--- src/rtl/maxclk_ramp_ctrl.sv ---
// Hash-PLL frequency ramp scheduler: walks current_freq toward a host target one bounded
// step per clocking-block reconfiguration. Define MAXCLK_LOCKWATCH_EN to add the idle/dwell lock-loss watchdog.
module maxclk_ramp_ctrl #(
    parameter int unsigned STEP        = 8,
    parameter int unsigned FREQ_MAX    = 96,
    parameter int unsigned DWELL_CYC   = 25000,
    parameter int unsigned TIMEOUT_CYC = 65535,
    parameter int unsigned MAX_RETRY   = 3
) (
    input  logic       clk_i,
    input  logic       rst_ni,
    input  logic       target_valid_i,
    input  logic [7:0] target_freq_i,
    input  logic       host_break_i,
    input  logic       busy_i,
    input  logic       reconfig_ok_i,
    input  logic       lock_h_i,
    output logic       go_reconfig_o,
    output logic [7:0] reqstd_frequency_o,
    output logic [7:0] current_freq_o,
    output logic       ramp_active_o,
    output logic       fault_o,
    output logic [1:0] retry_cnt_o
);

    typedef enum logic [2:0] {
        IDLE,
        CALC,
        REQ,
        WAIT_BUSY,
        WAIT_DONE,
        DWELL,
        FAULT
    } state_t;

    localparam int unsigned DW_W      = (DWELL_CYC > 1) ? $clog2(DWELL_CYC) : 1;
    localparam logic [DW_W-1:0] DW_LAST = DW_W'(DWELL_CYC - 1);
    localparam logic [15:0] TO_LAST   = 16'(TIMEOUT_CYC - 1);
    localparam logic [8:0]  STEP9     = 9'(STEP);
    localparam logic [8:0]  MAX9      = 9'(FREQ_MAX);
    localparam logic [7:0]  MAX8      = 8'(FREQ_MAX);
    localparam logic [1:0]  RETRY_LIM = 2'(MAX_RETRY);

    state_t          state_q, state_d;
    logic [7:0]      target_q, target_d;
    logic [7:0]      current_q, current_d;
    logic [7:0]      req_q, req_d;
    logic            go_q, go_d;
    logic            fault_q, fault_d;
    logic [1:0]      retry_q, retry_d;
    logic [15:0]     toCnt_q, toCnt_d;
    logic [DW_W-1:0] dwellCnt_q, dwellCnt_d;
    logic            breakPrev_q;

    logic [8:0]      tgt9, cur9, diff9, stepAmt9, next9;
    logic [7:0]      nextCode;
    logic            failAttempt;
    logic            breakRise;
    logic            lockLoss;

    function automatic logic [7:0] clampCode(input logic [7:0] code);
        if (code == 8'd0) return 8'd1;
        if ({1'b0, code} > MAX9) return MAX8;
        return code;
    endfunction

    // One bounded step from current toward target, kept inside [1, FREQ_MAX].
    always_comb begin
        tgt9     = {1'b0, target_q};
        cur9     = {1'b0, current_q};
        diff9    = '0;
        stepAmt9 = '0;
        next9    = cur9;
        nextCode = current_q;
        if (tgt9 >= cur9) begin
            diff9    = tgt9 - cur9;
            stepAmt9 = (diff9 > STEP9) ? STEP9 : diff9;
            next9    = cur9 + stepAmt9;
            nextCode = (next9 > MAX9) ? MAX8 : next9[7:0];
        end else begin
            diff9    = cur9 - tgt9;
            stepAmt9 = (diff9 > STEP9) ? STEP9 : diff9;
            next9    = cur9 - stepAmt9;
            nextCode = (next9 < 9'd1 || next9 > MAX9) ? 8'd1 : next9[7:0];
        end
    end

`ifdef MAXCLK_LOCKWATCH_EN
    logic [3:0] lockLow_q, lockLow_d;

    // Sixteen consecutive low lock samples while parked count as a lock loss.
    always_comb begin
        lockLoss  = 1'b0;
        lockLow_d = 4'd0;
        if ((state_q == IDLE || state_q == DWELL) && !lock_h_i) begin
            if (lockLow_q == 4'd15) lockLoss = 1'b1;
            else                    lockLow_d = lockLow_q + 4'd1;
        end
    end

    always_ff @(posedge clk_i or negedge rst_ni) begin
        if (!rst_ni) lockLow_q <= 4'd0;
        else         lockLow_q <= lockLow_d;
    end
`else
    assign lockLoss = 1'b0;
`endif

    assign breakRise = host_break_i & ~breakPrev_q;

    always_comb begin
        state_d     = state_q;
        target_d    = target_q;
        current_d   = current_q;
        req_d       = req_q;
        go_d        = go_q;
        fault_d     = fault_q;
        retry_d     = retry_q;
        toCnt_d     = toCnt_q;
        dwellCnt_d  = dwellCnt_q;
        failAttempt = 1'b0;

        if (state_q != FAULT) begin
            if (host_break_i)        target_d = 8'd1;
            else if (target_valid_i) target_d = clampCode(target_freq_i);
        end

        case (state_q)
            IDLE: begin
                if (target_q != current_q) state_d = CALC;
            end
            CALC: begin
                req_d   = nextCode;
                state_d = REQ;
            end
            REQ: begin
                go_d    = 1'b1;
                toCnt_d = 16'd0;
                state_d = WAIT_BUSY;
            end
            WAIT_BUSY: begin
                if (busy_i) begin
                    go_d    = 1'b0;
                    toCnt_d = 16'd0;
                    state_d = WAIT_DONE;
                end else if (toCnt_q == TO_LAST) begin
                    failAttempt = 1'b1;
                end else begin
                    toCnt_d = toCnt_q + 16'd1;
                end
            end
            WAIT_DONE: begin
                if (reconfig_ok_i && lock_h_i) begin
                    current_d  = req_q;
                    retry_d    = 2'd0;
                    dwellCnt_d = '0;
                    state_d    = DWELL;
                end else if (!busy_i || toCnt_q == TO_LAST) begin
                    failAttempt = 1'b1;
                end else begin
                    toCnt_d = toCnt_q + 16'd1;
                end
            end
            DWELL: begin
                if (dwellCnt_q == DW_LAST) state_d = IDLE;
                else                       dwellCnt_d = dwellCnt_q + 1'b1;
            end
            FAULT: begin
                go_d = 1'b0;
                if (breakRise) begin
                    fault_d  = 1'b0;
                    retry_d  = 2'd0;
                    target_d = 8'd1;
                    state_d  = IDLE;
                end
            end
            default: state_d = IDLE;
        endcase

        // A lock loss reprograms code 1 and is charged like a failed attempt.
        if (lockLoss) begin
            current_d  = 8'd1;
            target_d   = 8'd1;
            dwellCnt_d = '0;
        end

        if (failAttempt || lockLoss) begin
            go_d = 1'b0;
            if (retry_q < RETRY_LIM) begin
                retry_d = retry_q + 2'd1;
                state_d = CALC;
            end else begin
                fault_d = 1'b1;
                state_d = FAULT;
            end
        end
    end

    always_ff @(posedge clk_i or negedge rst_ni) begin
        if (!rst_ni) begin
            state_q     <= IDLE;
            target_q    <= 8'd1;
            current_q   <= 8'd1;
            req_q       <= 8'd1;
            go_q        <= 1'b0;
            fault_q     <= 1'b0;
            retry_q     <= 2'd0;
            toCnt_q     <= 16'd0;
            dwellCnt_q  <= '0;
            breakPrev_q <= 1'b0;
        end else begin
            state_q     <= state_d;
            target_q    <= target_d;
            current_q   <= current_d;
            req_q       <= req_d;
            go_q        <= go_d;
            fault_q     <= fault_d;
            retry_q     <= retry_d;
            toCnt_q     <= toCnt_d;
            dwellCnt_q  <= dwellCnt_d;
            breakPrev_q <= host_break_i;
        end
    end

    assign go_reconfig_o      = go_q;
    assign reqstd_frequency_o = req_q;
    assign current_freq_o     = current_q;
    assign ramp_active_o      = (state_q != IDLE) && (state_q != FAULT);
    assign fault_o            = fault_q;
    assign retry_cnt_o        = retry_q;

endmodule

--- config.mk ---
export PLATFORM = asap7
export DESIGN_NAME = maxclk_ramp_ctrl
export DESIGN_NICKNAME = d
export VERILOG_FILES = /design/src/rtl/maxclk_ramp_ctrl.sv
export SDC_FILE = /design/constraint.sdc
export NUM_CORES = 1
export LEC_CHECK = 0
export CORE_UTILIZATION = 38
export CORNER = BC
export CTS_CLUSTER_DIAMETER = 8
export DETAILED_ROUTE_END_ITERATION = 12
export DONT_BUFFER_PORTS = 1
export PLACE_DENSITY = 0.55
export SYNTH_ARGS = -nofsm -noshare
export SYNTH_HDL_FRONTEND = slang
export SYNTH_SLANG_ARGS = --single-unit
export TNS_END_PERCENT = 100
--- constraint.sdc ---
# times in ps, capacitances in fF
create_clock -name clk_i -period 540 [get_ports clk_i]
set_clock_uncertainty 10 [all_clocks]
set_input_delay 0 -clock clk_i [delete_from_list [all_inputs] [get_ports clk_i]]
set_output_delay 0 -clock clk_i [all_outputs]
set_load 5 [all_outputs]
==> flow_metrics.env, run 1 <==
export IMPL_min_path_cells=6
export IMPL_reg2reg_slack_ps=108
export IMPL_grt_total_usage_pct=7.27
export IMPL_ys_seq_area_share_pct=36.0
export IMPL_cpMostUsedCell="OR4x1"
export IMPL_max_freq_ghz=2.31
export IMPL_cts_sinks=61
export IMPL_cts_max_level=3
export IMPL_critPathTopFamily="simple AND/OR/NAND/NOR gates"
export IMPL_cp_start_kind="flip-flop"
export IMPL_globalplace_congestion=0.549
export IMPL_dp_slack_ps=111
export IMPL_hp_class="primary input to flip-flop"
export IMPL_hold_slack_ps=2.86
export IMPL_fp_dieW_um=15.0
export IMPL_post_drt_wl_per_cell_um=1.94
export IMPL_leakagePower_uw=0.0387
export IMPL_nets=591
export IMPL_cp_max_fo=15
export IMPL_cts_clk_slew_worst_paths_ps=15
export IMPL_hpwl_um=973
export IMPL_layoutNonFillerInstCount=674
export IMPL_status="completed"
export IMPL_vias_per_cell=6.80
export IMPL_grt_pass1_wl_um=2120
export IMPL_layout_setup_ws_ps=108
export IMPL_yosys_area_top_type="DFFASRHQNx1"
export IMPL_ys_types=54
export IMPL_grt_pass1_vias=4370
export IMPL_overflow=0
export IMPL_post_route_drc_count=0
export IMPL_reg2reg_depth=12
export IMPL_row_count=47
export IMPL_synth_async_reset_ratio_pct=100
export IMPL_criticalPathCategory="flip-flop to flip-flop"
export IMPL_endpoint_kind="flip-flop"
export IMPL_grt_max_degree=60
export IMPL_ant_nets=0
export IMPL_syn_to_final_growth_pct=14.0
export IMPL_worstPathRequired_ps=562
export IMPL_ctsLongestPathBuffers=2
export IMPL_worstPathBufferInverterCount=1
export IMPL_ctsRootBufferMaster="BUFx4"
export IMPL_ioPinCount=36
export IMPL_final_common_cell="BUFx2"
export IMPL_power_density_nw_per_um2=16800
export IMPL_synth_top_area_share_pct=36.0
export IMPL_fp_dieH_um=15.0
export IMPL_max_slew_margin_rel_pct=34.2
export IMPL_netlist_top_cells_area="DFFASRHQNx1, NAND2x1, AND3x1"
export IMPL_cp_data_arrival_time_ps=454
export IMPL_synth_ff_type="DFFASRHQNx1"
export IMPL_period_needed_ps=432
export IMPL_io_buffers=0
export IMPL_post_cts_resize_count=0
export IMPL_cts_setup_buffers=0
export IMPL_syn_inst=462
export IMPL_rsz0062_at_grt="false"
export IMPL_cts_buffers_inserted=9
export IMPL_clk_latency_ps=46
export IMPL_dr_wl_m4_um=92
export IMPL_drt_wl_total_um=1310
export IMPL_diodes=0
export IMPL_yosysWarnings=1
export IMPL_setup_viol=0
export IMPL_regToRegStartpoint="state_q[2]$_DFFE_PN0P_"
export IMPL_holdBufCountCts=62
export IMPL_firstDrtPassIters=3
export IMPL_netlist_area_sq_um=64.3
export IMPL_worst_pin_slew_ps=211
export IMPL_min_to="go_reconfig_o$_DFFE_PN0P_"
export IMPL_avgSynthCellArea_sq_um=0.139
export IMPL_fin_tns_setup_ps=0
export IMPL_cpPeakStageDelay_ps=68
export IMPL_drv_cap=0
export IMPL_synth_seq_cells=61
export IMPL_top_layer="M5"
export IMPL_timing_rr_end="dwellCnt_q[14]$_DFFE_PN0P_"
export IMPL_cts_tree="built"
export IMPL_final_util_pct=44.5
export IMPL_peakVddDrop_mv=3.35
export IMPL_hold_violations=0
export IMPL_m2_length_um=501
export IMPL_min_period_over_period_pct=80.1
export IMPL_crit_chain="INVx3 -> AND2x4 -> AND3x1 -> OR2x6 -> NAND2x2 -> OR3x1 -> OR2x2 -> OR4x1 -> OR4x1 -> OR5x1 -> XOR2x2 -> AND2x2"
export IMPL_final_cell_mix="BUFx2, DFFASRHQNx1, TIEHIx1"
export IMPL_drt_initial_drc_count=152
export IMPL_dr_total_vias=4580
export IMPL_core_area_sq_um=164
export IMPL_drive_gt1_share_pct=34.3
export IMPL_initial_utilization_pct=39.1
export IMPL_cpMaxStageDelayCell="DFFASRHQNx1"
export IMPL_dr_wl_m3_um=677
export IMPL_drv_slew=0
export IMPL_hp_start="busy_i"
export IMPL_fp_dieArea_sq_um=225
export IMPL_dp_cells=596
-- report_power, final --
| part | switching [uW] | internal (uW) |
|---|---|---|
| Clock | 58.7 | 76.1 |
| Combinational | 384 | 383 |
| Sequential | 99.9 | 227 |
-- registers in the layout, summed over array words and instances, names as in the netlist --
register and count:
dwellCnt_q 15, reqstd_frequency_o 7, toCnt_q 16, state_q 3, fault_o 1, go_reconfig_o 1
breakPrev_q 1, current_freq_o 7, retry_cnt_o 2, target_q 8
-- cells in the mapped netlist, types with 10 or more instances --
master,instances
INVx1,36
OA21x2,17
AND2x2,21
BUFx6f,10
AO21x1,24
NAND2x1,52
AND3x1,39
XNOR2x2,14
OA211x2,10
DFFASRHQNx1,61
OAI21x1,14
OR3x1,24
-- stage by stage --
step,area [sq um],total power [uW]
2_1_floorplan,66.9,1060
3_3_place_gp,67.0,1070
3_5_place_dp,67.0,1070
4_1_cts,73.2,1230
5_1_grt,73.2,1270
6_report,73.2,1230
-- final cells by class --
type	instances	area, sq um
multi-input cells	332	36.0
clock buffers	16	1.75
well taps	94	2.74
repair buffers	62	4.52
inverters	46	2.36
tie cells	63	2.76
fillers	893	91.2
flip-flops and latches	61	23.1
-- worst max-delay path by stage --
stage                                 from                                 to  slack, ps  cells after the start
finish              state_q[2]$_DFFE_PN0P_         dwellCnt_q[14]$_DFFE_PN0P_        108                     12
global route        state_q[2]$_DFFE_PN0P_         dwellCnt_q[14]$_DFFE_PN0P_         97                     12
CTS                 state_q[2]$_DFFE_PN0P_         dwellCnt_q[14]$_DFFE_PN0P_        108                     12
detailed placement  state_q[2]$_DFFE_PN0P_         dwellCnt_q[14]$_DFFE_PN0P_        111                     12
global placement    state_q[2]$_DFFE_PN0P_         dwellCnt_q[14]$_DFFE_PN0P_        115                     12
floorplan            target_q[0]$_DFF_PN1_  reqstd_frequency_o[5]$_DFFE_PN0P_        152                     15
-- tightest hold or removal path, delay by kind of cell --
| family | cells | cell delay [ps] |
|---|---|---|
| compound gates | 4 | 45 |
| buf+inv | 2 | 25 |
-- per-layer routing --
| metal | global-route usage [%] | vias to the layer above |
|---|---|---|
| M5 | 1.95 | 0 |
| M3 | 15.4 | 167 |
| M2 | 15.5 | 2610 |
| M1 | - | 1770 |
| M6 | 0 | 0 |
| M4 | 2.44 | 33 |
| M7 | 0 | - |
-- cell families (layout without fill, tap and decap cells) --
| logic type | after synthesis | count (layout) | share of synthesized area (%) |
|---|---|---|---|
| AO/OA/AOI/OAI | 104 | 104 | 19.2 |
| XOR/XNOR | 25 | 25 | 6.29 |
| adder cells (fa/ha/maj) | 7 | 7 | 1.54 |
| buffers and inverters | 67 | 124 | 7.85 |
| flip-flops | 61 | 61 | 36.0 |
| other | 2 | 63 | 0.136 |
| AND/OR/NAND/NOR | 196 | 196 | 29.0 |
No activity file was read; power rests on OpenSTA's default activity.
==> run 2: changes to the inputs <==
Settings changed: PLACE_DENSITY 0.55 to 0.57.
Clock period 540 ps to 350 ps, I/O delays scaled along.
==> run 2 against run 1 <==
Against the previous run: the run now ends with negative setup slack unresolved; maximum frequency grew 18%; final cell count up 13%; clock power increased by 65%; critical path depth increased by 2; design area grew 11%; die area stayed put; non-clock buffer count grew 86; setup slack got worse by 120 ps; largest cell class unchanged; count of clock-buffer cells in the layout down 3; critical path type unchanged.
==> flow_metrics.env, run 2 (synthesis gave the netlist of run 1 again) <==
export IMPL_status="finished with violations"
export IMPL_violations="negative setup slack"
export IMPL_hold_slack_ps=2.51
export IMPL_peakVddDrop_mv=5.58
export IMPL_largest_reg_flops=16
export IMPL_rsz0062_at_grt="true"
export IMPL_syn_to_final_growth_pct=26.3
export IMPL_hold_violations=0
export IMPL_cts_sinks=61
export IMPL_hpwl_um=1050
export IMPL_drt_wl_total_um=1400
export IMPL_row_count=47
export IMPL_drt_initial_drc_count=102
export IMPL_dr_total_vias=5067
export IMPL_nets=677
export IMPL_reg2reg_depth=14
export IMPL_firstDrtPassIters=4
export IMPL_use_m3_pct=16.6
export IMPL_final_cell_mix="BUFx3, BUFx2, DFFASRHQNx1, TIEHIx1, NAND2x1"
export IMPL_max_slew_margin_rel_pct=44.0
export IMPL_min_period_over_period_pct=104
export IMPL_grt_total_usage_pct=7.79
export IMPL_worstPathRequired_ps=373
export IMPL_post_cts_resize_count=0
export IMPL_drive_gt1_share_pct=42.9
export IMPL_final_util_pct=49.3
export IMPL_cts_buffers_inserted=9
export IMPL_grt_max_degree=49
export IMPL_grt_pass1_vias=4805
export IMPL_drv_cap=0
export IMPL_criticalPathCategory="flip-flop to flip-flop"
export IMPL_overflow=0
export IMPL_post_route_drc_count=0
export IMPL_layout_setup_ws_ps=-15.2
export IMPL_power_density_nw_per_um2=26700
export IMPL_ctsRootBufferMaster="BUFx4"
export IMPL_final_common_cell="BUFx3"
export IMPL_worst_pin_slew_ps=179
export IMPL_globalplace_congestion=0.570
export IMPL_initial_utilization_pct=39.1
export IMPL_reg_largest_list="toCnt_q: 16 flops, dwellCnt_q: 15 flops, target_q: 8 flops"
export IMPL_hp_class="primary input to flip-flop"
export IMPL_ioPinCount=36
export IMPL_top_register="toCnt_q"
export IMPL_fp_dieArea_sq_um=225
export IMPL_max_freq_ghz=2.74
export IMPL_cts_clk_slew_worst_paths_ps=16
export IMPL_vias_per_cell=6.68
export IMPL_cp_start_kind="flip-flop"
export IMPL_use_m2_pct=16.8
export IMPL_fp_dieW_um=15.0
export IMPL_post_drt_wl_per_cell_um=1.84
export IMPL_fp_dieH_um=15.0
export IMPL_min_path_cells=5
export IMPL_period_needed_ps=365
export IMPL_cp_max_fo=7
export IMPL_total_power_uw=2170
export IMPL_m4_usage_pct=1.97
export IMPL_core_area_sq_um=164
export IMPL_leakagePower_uw=0.0467
export IMPL_ctsLongestPathBuffers=2
export IMPL_cts_tree="built"
export IMPL_diodes=0
export IMPL_top_usage_layer="M2"
export IMPL_endpoint_kind="flip-flop"
export IMPL_io_buffers=0
export IMPL_setup_viol=7
export IMPL_cts_max_level=3
export IMPL_grt_pass1_wl_um=2270
export IMPL_clk_latency_ps=47
export IMPL_drv_slew=0
export IMPL_ant_nets=0
export IMPL_cp_data_arrival_time_ps=388
## run 2: path summary, 6_finish.rpt
path / slack [ps] / start / to
worst max-delay path: -15 / target_q[0]$_DFF_PN1_ / reqstd_frequency_o[5]$_DFFE_PN0P_
worst min-delay path: 3 / lock_h_i / dwellCnt_q[8]$_DFFE_PN0P_
worst max register to register: -15 / target_q[0]$_DFF_PN1_ / reqstd_frequency_o[5]$_DFFE_PN0P_
worst min register to register: 29 / fault_o$_DFF_PN0_ / fault_o$_DFF_PN0_
max in group asynchronous: 251 / rst_ni / reqstd_frequency_o[0]$_DFFE_PN1P_
min in group asynchronous: 3 / rst_ni / toCnt_q[6]$_DFFE_PN0P_
## run 2: power breakdown
group          total, uW  internal, uW  switching [uW]
Clock                223           122             100
Sequential           440           350            90.1
Combinational       1510           798             707
## run 2: critical path, cell delays in order (launching register included)
cell and delay, ps:
DFFASRHQNx1 46, INVx2 8, AND2x6 17, FAx1 19
MAJx2 24, AO21x1 15, XNOR2x2 27, AOI211x1 24
AND4x1 29, XNOR2x1 19, AND3x4 22, AO211x2 19
OA211x2 27, AO221x1 25, OA21x2 16
## run 2: routing by layer
layer,vias to the layer above,routed length [um]
M1,1941,-
M2,2866,540
M3,225,728
M4,35,92
M5,0,36
M6,0,0
M7,-,0
## run 2: per-stage QoR
step | std cells | worst slack (ps) | setup TNS, ps | cell area (sq um)
floorplan | 523 | -24.8 | -136 | 67.0
global placement | 671 | -7.15 | -20.2 | 73.8
detailed placement | 671 | -10.2 | -30.3 | 73.8
CTS | 754 | -13.1 | -49.1 | 80.7
global route | 759 | -22.4 | -117 | 81.1
finish | 759 | -15.2 | -64.5 | 81.1
## run 2: cell type report
cell class / count / area [sq um]
clock buffers: 13 / 1.68
clock inverters: 2 / 0.175
fillers: 858 / 83.3
inverters: 46 / 2.39
multi-input cells: 332 / 36.0
flip-flops and latches: 61 / 23.1
well taps: 94 / 2.74
tie cells: 63 / 2.76
repair buffers: 148 / 12.3
## run 2: what timing repair did
action	in CTS	in global routing
endpoints found under the setup margin	7	8
setup buffers	6	5
pin swaps	9	4
hold endpoints to repair	107	0
hold buffers	63	0
